$ cat src/rtl/mdu_op_unit.sv
// RV32M/RV64M multiply/divide unit: decodes funct7/funct3, then runs a
// radix-2 shift-add multiply or a restoring divide, one bit per cycle.
module mdu_op_unit #(
  parameter int unsigned XLEN    = 32,
  parameter bit          HAS_DIV = 1'b1
) (
  input  logic            clk,
  input  logic            rstN,
  input  logic            flush,
  input  logic            in_valid,
  output logic            in_ready,
  input  logic [6:0]      funct7,
  input  logic [2:0]      funct3,
  input  logic [XLEN-1:0] op_a,
  input  logic [XLEN-1:0] op_b,
  output logic            out_valid,
  input  logic            out_ready,
  output logic [XLEN-1:0] result,
  output logic            error
);

  localparam int unsigned W2 = 2 * XLEN;
  localparam int unsigned CW = $clog2(XLEN);

  localparam logic [6:0]      F7_MULDIV = 7'b0000001;
  localparam logic [2:0]      F3_MUL    = 3'd0;
  localparam logic [2:0]      F3_MULH   = 3'd1;
  localparam logic [2:0]      F3_MULHSU = 3'd2;
  localparam logic [2:0]      F3_DIV    = 3'd4;
  localparam logic [2:0]      F3_REM    = 3'd6;
  localparam logic [XLEN-1:0] MIN_NEG   = {1'b1, {(XLEN-1){1'b0}}};

  typedef enum logic [1:0] {
    S_IDLE = 2'd0,
    S_MUL  = 2'd1,
    S_DIV  = 2'd2,
    S_DONE = 2'd3
  } state_t;

  state_t state_q, state_d;

  // Datapath registers: acc holds {hi, multiplier} for MUL, {rem, dividend/quotient} for DIV.
  logic [W2-1:0]   acc_q;
  logic [XLEN-1:0] mcand_q;
  logic [CW-1:0]   cnt_q;
  logic [2:0]      op_q;
  logic            neg_q;
  logic            rneg_q;
  logic [XLEN-1:0] res_q;
  logic            err_q;

  logic            in_ready_d;
  logic            out_valid_d;
  logic            error_d;
  logic [XLEN-1:0] result_d;

  // Accept-time decode, taken straight from the request inputs.
  logic            accept_c;
  logic            is_div_c;
  logic            illegal_c;
  logic            a_signed_c;
  logic            b_signed_c;
  logic            a_neg_c;
  logic            b_neg_c;
  logic [XLEN-1:0] a_mag_c;
  logic [XLEN-1:0] b_mag_c;
  logic            div_zero_c;
  logic            div_ovf_c;
  logic            fast_c;
  logic [XLEN-1:0] fast_res_c;

  always_comb begin
    accept_c   = (state_q == S_IDLE) && in_valid && !flush;
    is_div_c   = funct3[2];
    illegal_c  = (funct7 != F7_MULDIV) || (is_div_c && !HAS_DIV);
    a_signed_c = (funct3 == F3_MULH) || (funct3 == F3_MULHSU) ||
                 (funct3 == F3_DIV)  || (funct3 == F3_REM);
    b_signed_c = (funct3 == F3_MULH) || (funct3 == F3_DIV) || (funct3 == F3_REM);
    a_neg_c    = a_signed_c && op_a[XLEN-1];
    b_neg_c    = b_signed_c && op_b[XLEN-1];
    a_mag_c    = a_neg_c ? (XLEN'(0) - op_a) : op_a;
    b_mag_c    = b_neg_c ? (XLEN'(0) - op_b) : op_b;
    div_zero_c = (op_b == '0);
    div_ovf_c  = ((funct3 == F3_DIV) || (funct3 == F3_REM)) &&
                 (op_a == MIN_NEG) && (op_b == '1);
    fast_c     = illegal_c || (is_div_c && (div_zero_c || div_ovf_c));
    fast_res_c = '0;
    if (illegal_c) begin
      fast_res_c = '0;
    end else if (div_zero_c) begin
      fast_res_c = funct3[1] ? op_a : '1;
    end else if (div_ovf_c) begin
      fast_res_c = funct3[1] ? '0 : op_a;
    end
  end

  // One iteration step of each algorithm plus the sign-corrected final selection.
  logic [XLEN:0]   mul_sum_c;
  logic [W2-1:0]   mul_acc_c;
  logic [XLEN:0]   div_shift_c;
  logic [XLEN:0]   div_diff_c;
  logic [W2-1:0]   div_acc_c;
  logic [W2-1:0]   prod_c;
  logic [XLEN-1:0] quo_c;
  logic [XLEN-1:0] rem_c;
  logic [XLEN-1:0] fin_res_c;
  logic            last_c;

  always_comb begin
    mul_sum_c   = {1'b0, acc_q[W2-1:XLEN]} + (acc_q[0] ? {1'b0, mcand_q} : {(XLEN+1){1'b0}});
    mul_acc_c   = {mul_sum_c, acc_q[XLEN-1:1]};
    div_shift_c = acc_q[W2-1:XLEN-1];
    div_diff_c  = div_shift_c - {1'b0, mcand_q};
    div_acc_c   = {(div_diff_c[XLEN] ? div_shift_c[XLEN-1:0] : div_diff_c[XLEN-1:0]),
                   acc_q[XLEN-2:0], ~div_diff_c[XLEN]};
    prod_c      = neg_q  ? (W2'(0) - mul_acc_c) : mul_acc_c;
    quo_c       = neg_q  ? (XLEN'(0) - div_acc_c[XLEN-1:0]) : div_acc_c[XLEN-1:0];
    rem_c       = rneg_q ? (XLEN'(0) - div_acc_c[W2-1:XLEN]) : div_acc_c[W2-1:XLEN];
    last_c      = (cnt_q == CW'(XLEN - 1));
    fin_res_c   = '0;
    if (state_q == S_DIV) begin
      fin_res_c = op_q[1] ? rem_c : quo_c;
    end else begin
      fin_res_c = (op_q == F3_MUL) ? prod_c[XLEN-1:0] : prod_c[W2-1:XLEN];
    end
  end

  // State register; the visible handshake/result outputs are registered here too.
  always_ff @(posedge clk or negedge rstN) begin
    if (!rstN) begin
      state_q   <= S_IDLE;
      in_ready  <= 1'b1;
      out_valid <= 1'b0;
      result    <= '0;
      error     <= 1'b0;
    end else begin
      state_q   <= state_d;
      in_ready  <= in_ready_d;
      out_valid <= out_valid_d;
      result    <= result_d;
      error     <= error_d;
    end
  end

  // Next-state logic; flush overrides both acceptance and the result handshake.
  always_comb begin
    state_d = state_q;
    if (flush) begin
      state_d = S_IDLE;
    end else begin
      case (state_q)
        S_IDLE: begin
          if (in_valid) begin
            if (fast_c)        state_d = S_DONE;
            else if (is_div_c) state_d = S_DIV;
            else               state_d = S_MUL;
          end
        end
        S_MUL, S_DIV: begin
          if (last_c) state_d = S_DONE;
        end
        S_DONE: begin
          if (out_valid && out_ready) state_d = S_IDLE;
        end
        default: state_d = S_IDLE;
      endcase
    end
  end

  // Output logic: out_valid rises one cycle after DONE is entered and drops on exit.
  always_comb begin
    in_ready_d  = (state_d == S_IDLE);
    out_valid_d = (state_q == S_DONE) && (state_d == S_DONE);
    error_d     = out_valid_d && err_q;
    result_d    = out_valid_d ? res_q : result;
  end

  // Datapath: load magnitudes at accept, iterate in MUL/DIV, latch the final result.
  always_ff @(posedge clk or negedge rstN) begin
    if (!rstN) begin
      acc_q   <= '0;
      mcand_q <= '0;
      cnt_q   <= '0;
      op_q    <= '0;
      neg_q   <= 1'b0;
      rneg_q  <= 1'b0;
      res_q   <= '0;
      err_q   <= 1'b0;
    end else if (accept_c) begin
      op_q    <= funct3;
      cnt_q   <= '0;
      neg_q   <= a_neg_c ^ b_neg_c;
      rneg_q  <= a_neg_c;
      acc_q   <= is_div_c ? {XLEN'(0), a_mag_c} : {XLEN'(0), b_mag_c};
      mcand_q <= is_div_c ? b_mag_c : a_mag_c;
      res_q   <= fast_res_c;
      err_q   <= illegal_c;
    end else if ((state_q == S_MUL) || (state_q == S_DIV)) begin
      acc_q <= (state_q == S_DIV) ? div_acc_c : mul_acc_c;
      cnt_q <= cnt_q + CW'(1);
      if (last_c) res_q <= fin_res_c;
    end
  end

endmodule

$ cat config.mk
export PLATFORM = ihp-sg13g2
export DESIGN_NAME = mdu_op_unit
export DESIGN_NICKNAME = d
export VERILOG_FILES = /design/src/rtl/mdu_op_unit.sv
export SDC_FILE = /design/constraint.sdc
export NUM_CORES = 1
export LEC_CHECK = 0
export BUFFER_PORTS_ARGS = -buffer_cell sg13g2_buf_2
export CAP_MARGIN = 5
export CORE_MARGIN = 20
export CORE_UTILIZATION = 50
export CTS_CLUSTER_DIAMETER = 40
export CTS_CLUSTER_SIZE = 5
export DETAILED_ROUTE_END_ITERATION = 10
export PLACE_DENSITY = 0.67
export SYNTH_ARGS = -nofsm -noshare
export SYNTH_HDL_FRONTEND = slang
export SYNTH_SLANG_ARGS = --single-unit
$ cat constraint.sdc
create_clock -name clk -period 4.53 [get_ports clk]
set_input_delay 0.6795 -clock clk [delete_from_list [all_inputs] [get_ports clk]]
set_output_delay 0.6795 -clock clk [all_outputs]
set_load 0.03 [all_outputs]
==> out/results.tsv, run 1 <==
stage	metric	value	unit
status	status	finished with violations	
status	violations	max-fanout violations	
sta	period_minus_slack	3.86	ns
finish	nets	3108	
grt	gr-total-overflow	0	
die	core-area	71600	sq um
power_and_ir_drop	pwr-share-clk	12.6	%
synthesis	ys_types	43	
clock_network	cts_setup_buffers	0	
run	drv_cap	0	
finish	area_growth	2.60	%
finish	drive_gt1_share	6.57	%
power_and_ir_drop	pwr-share-comb	59.3	%
clock_network	path_clk_slew	0.03	ns
routing	drc	0	
sta	hold_ws	0.270	ns
clock_network	worstSkewPairLatency	0.38	ns
place	place_congestion	0.571	
die	die_h	311	um
grt	grt_pass1_vias	20700	
clock_network	cts_buffer_depth	3	
setup_path	crit_start	mcand_q[0]	
sta	tns	0	ns
finish	diodes	0	
setup_path	endpoint_kind	flip-flop	
setup_path	required	4.78	ns
sta	drv_slew	0	
finish	final-seq-area	8620	sq um
synthesis	ys_ff_latch	176	
setup_path	path_buf_inv	0	
die	num_rows	70	
routing	firstDrtPassIters	5	
clock_network	cts_sinks	176	
place	dp_hpwl	80000	um
setup_path	slowest_delay	0.32	ns
routing	routed_wl	96600	um
setup_path	rr_startpoint	mcand_q[0]	
grt	grt_pass1_wl	145000	um
setup_path	path_common_cell	o21ai_1	
clock_network	cts_resized	0	
clock_network	numCtsBuffers	49	
synthesis	syn_nets	3039	
finish	multi_input_area	23700	sq um
sta	fmax	259	MHz
power_and_ir_drop	p_total	12.7	mW
routing	drt_iter0_markers	1663	
die	dieArea	96700	sq um
finish	nFillCells	4239	
routing	vias	21600	
routing	viasPerCell	7.11	
synthesis	syn_area_per_cell	12.4	sq um
sta	worst_pin_slew	0.575	ns
die	taps	0	
setup_path	worstSetupPathType	flip-flop to flip-flop	
setup_path	critPathArrivalTime	4.11	ns
die	die_w	311	um
sta	finClkSkew	0.0142	ns
die	initial_core_util	51.3	%
clock_network	htreeDepth	5	
setup_path	crit_family	simple AND/OR/NAND/NOR gates	
setup_path	r2r_end	res_q[29]	
routing	post_drt_wl_per_cell	31.7	um
power_and_ir_drop	seq_power_share	28.1	%
sta	rsz0062_at_grt	no	
finish	layout_common_cells	nand2_1, o21ai_1, buf_1	
die	ioPinCount	114	
clock_network	ctsHoldBuffers	0	
finish	final_common_cell	nand2_1	
power_and_ir_drop	intPower	6.86	mW
sta	drv_fanout	1	
sta	finalCritPeriodShare	85.3	%
clock_network	root_buffer	buf_8	
sta	hold_violations	0	
power_and_ir_drop	power.density	338	nW/um^2
grt	grt_usage	12.6	%
setup_path	endpoint	res_q[29]	
setup_path	r2r_slack	0.67	ns
setup_path	critPathSlowestCell	nor2b_1	
synthesis	yosysSeqAreaShare	23.5	%
sta	setup_violations	0	
routing	drtAntennaViolNets	0	
grt	grt_antenna_before_repair	0	
setup_path	startpoint_type	flip-flop	
synthesis	synth_area	36700	sq um
place	dp_cells	2978	
setup_path	ff2ff_path_depth	16	
power_and_ir_drop	sw_frac_of_total	46.1	%
power_and_ir_drop	ir_drop	14600	uV
power_and_ir_drop	power.leakage	2300	nW
synthesis	syn_inst	2960	
grt	grt_max_degree	17	
setup_path	crit_path_max_fanout	8	
setup_path	crit_cells	16	
place	portBuffers	113	
finish	final_util	52.6	%
finish	final_cells	3043	
clock_network	cts_tree	built	
synthesis	synthFlopType	dfrbpq_1	
setup_path	timing.critical_path.cells	nor2b_1, o21ai_1, a21o_1, a21oi_1, and2_1, a22oi_1, mux2_1, nand2_1, o21ai_1, nand3b_1, nor3_1, nand3_1, nor2_1, mux2_1, o21ai_1, nand4_1	
power_and_ir_drop	switchingPower	5.87	mW
hold_path	hold_class	flip-flop to flip-flop	
sta	slew-limit-headroom	77.1	%
synthesis	yosysWarnings	1	
-- worst reg2reg max path, stage by stage (launching register included) --
cell and delay, ns:
dfrbpq_1 0.25, nor2b_1 0.32, o21ai_1 0.22, a21o_1 0.19, a21oi_1 0.24, and2_1 0.20, a22oi_1 0.16, mux2_1 0.29
nand2_1 0.28, o21ai_1 0.24, nand3b_1 0.21, nor3_1 0.24, nand3_1 0.32, nor2_1 0.15, mux2_1 0.19, o21ai_1 0.11
nand4_1 0.12
-- sequential cells by signal, indices dropped and copies added (netlist names) --
name,count
rneg_q,1
result,32
neg_q,1
error,1
op_q,3
state_q,2
acc_q,64
err_q,1
res_q,32
cnt_q,5
mcand_q,32
out_valid,1
in_ready,1
-- final cells by class --
| cell class | instances | area share (%) |
|---|---|---|
| multi-input cells | 2289 | 62.9 |
| inverters | 102 | 1.51 |
| clock inverters | 16 | 0.231 |
| clock buffers | 49 | 3.99 |
| repair buffers | 411 | 8.48 |
| flip-flops and latches | 176 | 22.9 |
-- cell usage after synthesis, types with 55 or more instances --
master    number  area, sq um
nand2_1      352         2550
o21ai_1      350         3180
buf_1        264         1920
xnor2_1      230         3340
a21oi_1      229         2080
nor2_1       216         1570
dfrbpq_1     176         8620
a221oi_1     103         1500
inv_1         97          528
nand2b_1      94          853
mux2_1        86         1560
nand3_1       83          753
xor2_1        74         1070
a22oi_1       71          770
buf_2         60          544
and2_1        55          499
nor3_1        55          499
-- through the flow --
stage          setup WS (ns)  instance area, sq um
2_1_floorplan           1.15                 36700
3_3_place_gp           0.615                 36100
3_5_place_dp           0.487                 36100
4_1_cts                0.684                 37700
5_1_grt                0.333                 37700
6_report               0.668                 37700
-- routing by layer --
layer | GRT usage, % | routed length [um] | up-vias
Metal1 | - | - | 10400
Metal2 | 29.8 | 43800 | 10200
Metal3 | 20.7 | 44700 | 1058
Metal4 | 0.883 | 7640 | 35
Metal5 | 0.0737 | 381 | -
-- cell families after synthesis --
family                    synth area share (%)
muxes                                     4.41
xor gates and xnor gates                  12.0
AOI/OAI and AO/OA                         21.9
and+or+nand+nor                           26.2
DFF                                       23.5
buffers and inverters                     12.0
-- power by group through the flow --
stage	Clock, mW	Combinational (mW)	Sequential, mW
6_report	1.61	7.54	3.57
5_1_grt	1.67	8.21	3.64
4_1_cts	1.60	7.39	3.56
3_5_place_dp	0	7.33	3.58
3_3_place_gp	0	7.23	3.56
2_1_floorplan	0	6.08	3.21
-- worst min-delay path by stage --
stage                     slack (ns)  depth (start not counted)  start     to
after floorplan                 0.26                          1  err_q  error
after CTS                       0.27                          1  err_q  error
final                           0.27                          1  err_q  error
after detailed placement        0.26                          1  err_q  error
after global routing            0.28                          1  err_q  error
after global placement          0.27                          1  err_q  error
Power figures use the tool's default switching activity.
==> run 2: changes to the inputs <==
Settings changed: CTS_BUF_LIST set to sg13g2_buf_16.
==> run 2 against run 1 <==
  * The flow still finishes with violations (max-fanout violations)
  * Clock power increased by 37%
  * Via count increased by 0.53%
  * Global-route usage increased by 0.10 points
==> out/results.tsv, run 2 (same netlist as run 1, synthesis figures left out) <==
stage	metric	value	unit	change
status	status	finished with violations		
status	violations	max-fanout violations		
place	place_congestion	0.571		unchanged
grt	grt_use_metal4	0.996	%	+0.11 points
setup_path	rr_startpoint	mcand_q[0]		
grt	busiest_layer	Metal2		
die	dieArea	96700	sq um	unchanged
sta	rsz0062_at_grt	no		
sta	drv_fanout	1		unchanged
power_and_ir_drop	pwr-share-comb	56.7	%	-2.6 points
die	die_w	311	um	unchanged
clock_network	htreeDepth	5		unchanged
die	num_rows	70		unchanged
sta	hold_violations	0		unchanged
setup_path	crit_start	mcand_q[0]		
clock_network	cts_setup_buffers	0		unchanged
setup_path	endpoint_kind	flip-flop		
hold_path	holdCritStartpoint	err_q		
sta	finClkSkew	0.0113	ns	-0.00289 ns
routing	viasPerCell	7.15		+0.53%
power_and_ir_drop	pwr-share-clk	16.5	%	+3.9 points
hold_path	whs_path_depth	1		unchanged
setup_path	required	4.68	ns	-0.10 ns
hold_path	hold_class	flip-flop to flip-flop		
clock_network	ctsHoldBuffers	0		unchanged
die	die_h	311	um	unchanged
setup_path	startpoint_type	flip-flop		
setup_path	ff2ff_path_depth	16		unchanged
clock_network	cts_tree	built		
power_and_ir_drop	ir_drop	14700	uV	+0.91%
routing	post_drt_wl_per_cell	32.0	um	+0.70%
finish	final_common_cell	nand2_1		
clock_network	numCtsBuffers	49		unchanged
die	initial_core_util	51.3	%	unchanged
clock_network	cts_buffer_depth	3		unchanged
finish	drive_gt1_share	6.57	%	unchanged
finish	layout_common_cells	nand2_1, o21ai_1, buf_1		
clock_network	path_clk_slew	0.02	ns	about the same
sta	setup_violations	0		unchanged
routing	vias	21800		+0.53%
setup_path	r2r_end	res_q[29]		
sta	slew-limit-headroom	77.1	%	+0.090 points
die	taps	0		unchanged
clock_network	root_buffer	buf_16		
power_and_ir_drop	power.density	348	nW/um^2	+3.1%
finish	nets	3108		unchanged
finish	regMostFlops	acc_q		
routing	drtAntennaViolNets	0		unchanged
setup_path	crit_path_max_fanout	8		unchanged
finish	diodes	0		unchanged
sta	drv_slew	0		unchanged
finish	largest_reg_flops	64		unchanged
grt	grt_usage	12.7	%	+0.10 points
grt	grt_pass1_wl	146000	um	+0.70%
sta	worst_pin_slew	0.573	ns	-0.00225 ns
sta	fmax	253	MHz	-2.3%
routing	drt_iter0_markers	1758		+5.7%
die	ioPinCount	114		unchanged
place	portBuffers	113		unchanged
sta	period_minus_slack	3.95	ns	+0.0921 ns
grt	grt_antenna_before_repair	0		unchanged
die	core-area	71600	sq um	unchanged
setup_path	worstSetupPathType	flip-flop to flip-flop		
power_and_ir_drop	p_total	13.4	mW	+5.1%
setup_path	r2r_slack	0.58	ns	-0.09 ns
place	dp_hpwl	80000	um	unchanged
grt	use_metal3	20.9	%	+0.16 points
clock_network	cts_resized	0		unchanged
clock_network	worstSkewPairLatency	0.30	ns	-0.08 ns
grt	grt_pass1_vias	20700		+0.16%
sta	finalCritPeriodShare	87.3	%	+2.0 points
routing	routed_wl	97300	um	+0.70%
grt	grt_max_degree	17		unchanged
hold_path	holdPathEnd	error		
routing	drc	0		unchanged
grt	gr-total-overflow	0		unchanged
grt	use_metal2	30.0	%	+0.23 points
run	drv_cap	0		unchanged
finish	area_growth	4.56	%	
clock_network	cts_sinks	176		unchanged
power_and_ir_drop	sw_frac_of_total	44.8	%	-1.3 points
sta	tns	0	ns	unchanged
power_and_ir_drop	seq_power_share	26.8	%	-1.3 points
routing	firstDrtPassIters	7		+2
power_and_ir_drop	switchingPower	5.99	mW	+2.1%
power_and_ir_drop	intPower	7.38	mW	+7.6%
setup_path	critPathArrivalTime	4.11	ns	about the same
power_and_ir_drop	power.leakage	2280	nW	-0.76%
[run 2: area by class of cell]
type / instances / area [sq um]
Clock inverter: 16 / 87.1
Fill cell: 4163 / 33200
Multi-Input combinational cell: 2289 / 23700
Clock buffer: 49 / 2220
Inverter: 102 / 568
Timing Repair Buffer: 411 / 3200
Sequential cell: 176 / 8620
[run 2: power groups by stage]
| stage | clock network, mW | logic (mW) | registers [mW] |
|---|---|---|---|
| floorplan | 0 | 6.08 | 3.21 |
| global placement | 0 | 7.23 | 3.56 |
| detailed placement | 0 | 7.33 | 3.58 |
| CTS | 2.20 | 7.40 | 3.57 |
| global route | 2.28 | 8.22 | 3.64 |
| finish | 2.21 | 7.58 | 3.58 |
[run 2: how the worst max path moves through the flow]
stage | endpoint | slack (ns) | cells after the start
2_1_floorplan | res_q[4] | 1.15 | 24
3_3_place_gp | res_q[22] | 0.61 | 17
3_5_place_dp | res_q[22] | 0.49 | 17
4_1_cts | res_q[29] | 0.61 | 16
5_1_grt | res_q[29] | 0.27 | 16
6_report | res_q[29] | 0.58 | 16
[run 2: metal layers]
layer | wire [um] | vias to the layer above
Metal1 | - | 10400
Metal2 | 44500 | 10300
Metal3 | 44800 | 1081
Metal4 | 7710 | 31
Metal5 | 196 | -
[run 2: critical path: stages (launching register included)]
cell and delay [ns]:
dfrbpq_1 0.25, nor2b_1 0.32, o21ai_1 0.22, a21o_1 0.19, a21oi_1 0.25, and2_1 0.21
a22oi_1 0.16, mux2_1 0.30, nand2_1 0.28, o21ai_1 0.25, nand3b_1 0.21, nor3_1 0.25
nand3_1 0.32, nor2_1 0.14, mux2_1 0.19, o21ai_1 0.12, nand4_1 0.14
[run 2: metrics by stage]
stage               setup slack (ns)  area (sq um)  hold WS, ns  utilization, %  instances
global route                   0.274         38400        0.278            53.6       3043
detailed placement             0.487         36100        0.264            50.4       2978
global placement               0.615         36100        0.266            50.4       2978
floorplan                       1.15         36700        0.256               -       2960
CTS                            0.612         38400        0.271            53.6       3043
finish                         0.575         38400        0.268            53.6       3043
==> run 3: changes to the inputs <==
Settings changed: PLACE_DENSITY 0.67 to 0.74, SLEW_MARGIN set to 20.
==> run 3 against run 2 <==
  * Final cell count about the same
  * Power is 0.32% higher
  * Register-to-register slack hardly changed
  * The flow still finishes with violations (max-fanout violations)
  * Critical endpoint is now res_q[26]
  * Flip-flop and latch count unchanged
  * Combinational power is 0.9% higher
  * Fmax barely moved
  * Clock skew rose by 0.00098 ns
  * Clock power hardly changed
==> out/results.tsv, run 3 (same netlist as run 1, synthesis figures left out) <==
stage	metric	value	unit	change
power_and_ir_drop	pwr-share-clk	16.6	%	about the same
die	ioPinCount	114		unchanged
clock_network	numCtsBuffers	49		unchanged
power_and_ir_drop	seq_power_share	26.4	%	-0.4 points
setup_path	r2r_slack	0.58	ns	about the same
finish	area_growth	4.50	%	about the same
finish	drive_gt1_share	6.48	%	-0.094 points
sta	finClkSkew	0.0123	ns	+0.000979 ns
routing	post_drt_wl_per_cell	32.4	um	+1.3%
sta	setup_violations	0		unchanged
clock_network	ctsHoldBuffers	0		unchanged
clock_network	root_buffer	buf_16		
finish	layout_common_cells	nand2_1, o21ai_1, buf_1		
status	status	finished with violations		
routing	routed_wl	98500	um	+1.3%
finish	final_util	53.6	%	about the same
power_and_ir_drop	power.density	350	nW/um^2	+0.37%
setup_path	timing.critical_path.cells	buf_1, inv_1, a221oi_1, or2_1, a21oi_2, o21ai_1, a221oi_1, nor3_1, nand4_1, nor4_2, nand4_1, buf_1, o21ai_1, xnor2_1, a21oi_1, a221oi_1, a22oi_1		
grt	grt_usage	12.8	%	+0.11 points
sta	slew-limit-headroom	80.8	%	+3.7 points
power_and_ir_drop	power.leakage	2290	nW	+0.59%
setup_path	startpoint_type	flip-flop		
place	dp_hpwl	80400	um	+0.41%
die	die_w	311	um	unchanged
finish	nets	3106		-0.064%
routing	drt_iter0_markers	1962		+12%
setup_path	rr_startpoint	acc_q[34]		
place	place_congestion	0.579		+1.4%
sta	drv_slew	0		unchanged
clock_network	cts_resized	0		unchanged
clock_network	htreeDepth	5		unchanged
power_and_ir_drop	ir_drop	20700	uV	+40%
clock_network	cts_buffer_depth	3		unchanged
setup_path	path_common_cell	a221oi_1		
grt	gr-total-overflow	0		unchanged
die	core-area	71600	sq um	unchanged
die	initial_core_util	51.3	%	unchanged
clock_network	cts_setup_buffers	0		unchanged
clock_network	cts_sinks	176		unchanged
setup_path	endpoint_kind	flip-flop		
grt	grt_max_degree	17		unchanged
setup_path	slowest_delay	0.43	ns	+0.11 ns
power_and_ir_drop	sw_frac_of_total	45.1	%	+0.27 points
setup_path	required	4.70	ns	+0.02 ns
power_and_ir_drop	p_total	13.4	mW	+0.32%
setup_path	worstSetupPathType	flip-flop to flip-flop		
routing	firstDrtPassIters	5		-2
grt	grt_pass1_vias	21000		+1.7%
die	num_rows	70		unchanged
sta	worst_pin_slew	0.482	ns	-0.0916 ns
setup_path	critPathSlowestCell	a221oi_1		
hold_path	holdCritStartpoint	err_q		
sta	period_minus_slack	3.95	ns	-0.00120 ns
power_and_ir_drop	switchingPower	6.05	mW	+0.93%
finish	diodes	0		unchanged
clock_network	path_clk_slew	0.02	ns	about the same
status	violations	max-fanout violations		
hold_path	holdPathEnd	error		
routing	vias	22300		+2.3%
die	taps	0		unchanged
run	drv_cap	0		unchanged
finish	regMostFlops	acc_q		
setup_path	ff2ff_path_depth	17		+1
finish	largest_reg_flops	64		unchanged
sta	tns	0	ns	unchanged
routing	drc	0		unchanged
sta	drv_fanout	1		unchanged
routing	viasPerCell	7.32		+2.4%
place	portBuffers	113		unchanged
die	die_h	311	um	unchanged
hold_path	whs_path_depth	1		unchanged
sta	finalCritPeriodShare	87.3	%	about the same
hold_path	hold_class	flip-flop to flip-flop		
routing	drtAntennaViolNets	0		unchanged
setup_path	crit_path_max_fanout	8		unchanged
grt	grt_antenna_before_repair	0		unchanged
power_and_ir_drop	pwr-share-comb	57.0	%	+0.3 points
power_and_ir_drop	intPower	7.37	mW	-0.18%
grt	grt_pass1_wl	148000	um	+1.1%
setup_path	r2r_end	res_q[26]		
sta	hold_violations	0		unchanged
clock_network	worstSkewPairLatency	0.30	ns	about the same
sta	rsz0062_at_grt	no		
die	dieArea	96700	sq um	unchanged
sta	fmax	253	MHz	about the same
finish	final_common_cell	nand2_1		
clock_network	cts_tree	built		
setup_path	critPathArrivalTime	4.13	ns	+0.02 ns
run 3: changes by cell type in the layout (fill, tap and decap cells not counted), sizes merged:
cell | before | now
buf | 460 | 458
run 3: critical path: cells and delay by family (launching register included):
family                    cells  cell delay [ns]
AOI/OAI and AO/OA             8             1.36
xor gates and xnor gates      1             0.11
buffers and inverters         3             0.46
DFF                           1             0.27
and+or+nand+nor               5             1.63
run 3: power by group through the flow:
stage          combinational, mW  sequential (mW)  clock, mW
6_report                    7.65             3.54       2.23
5_1_grt                     8.25             3.60       2.28
4_1_cts                     7.44             3.53       2.21
3_5_place_dp                7.35             3.54          0
3_3_place_gp                7.18             3.52          0
2_1_floorplan               6.08             3.21          0
run 3: how the worst max path moves through the flow:
stage          startpoint         to
2_1_floorplan     op_b[0]   res_q[4]
3_3_place_gp      op_b[0]  res_q[22]
3_5_place_dp      op_b[0]  res_q[22]
4_1_cts         acc_q[34]  res_q[26]
5_1_grt         acc_q[34]  res_q[25]
6_report        acc_q[34]  res_q[26]
run 3: cell type report:
| type | instances | area, sq um |
|---|---|---|
| Fill cell | 4090 | 33300 |
| Timing Repair Buffer | 409 | 3180 |
| Clock inverter | 16 | 87.1 |
| Sequential cell | 176 | 8620 |
| Clock buffer | 49 | 2220 |
| Multi-Input combinational cell | 2289 | 23700 |
| Inverter | 102 | 568 |
run 3: through the flow:
step / area, sq um / hold WS [ns] / worst slack, ns / std cells
final: 38400 / 0.276 / 0.577 / 3041
after detailed placement: 36100 / 0.276 / 0.467 / 2976
after global placement: 36100 / 0.269 / 0.641 / 2976
after floorplan: 36700 / 0.256 / 1.15 / 2960
after global routing: 38400 / 0.295 / 0.326 / 3041
after CTS: 38400 / 0.282 / 0.672 / 3041
run 3: metal layers:
metal	vias up	part of all wire, %	routed length (um)	track usage (%)
Metal1	10300	-	-	-
Metal4	37	11	10700	1.86
Metal2	10500	45	44000	30.6
Metal5	-	0.61	605	0.228
Metal3	1425	44	43200	19.9
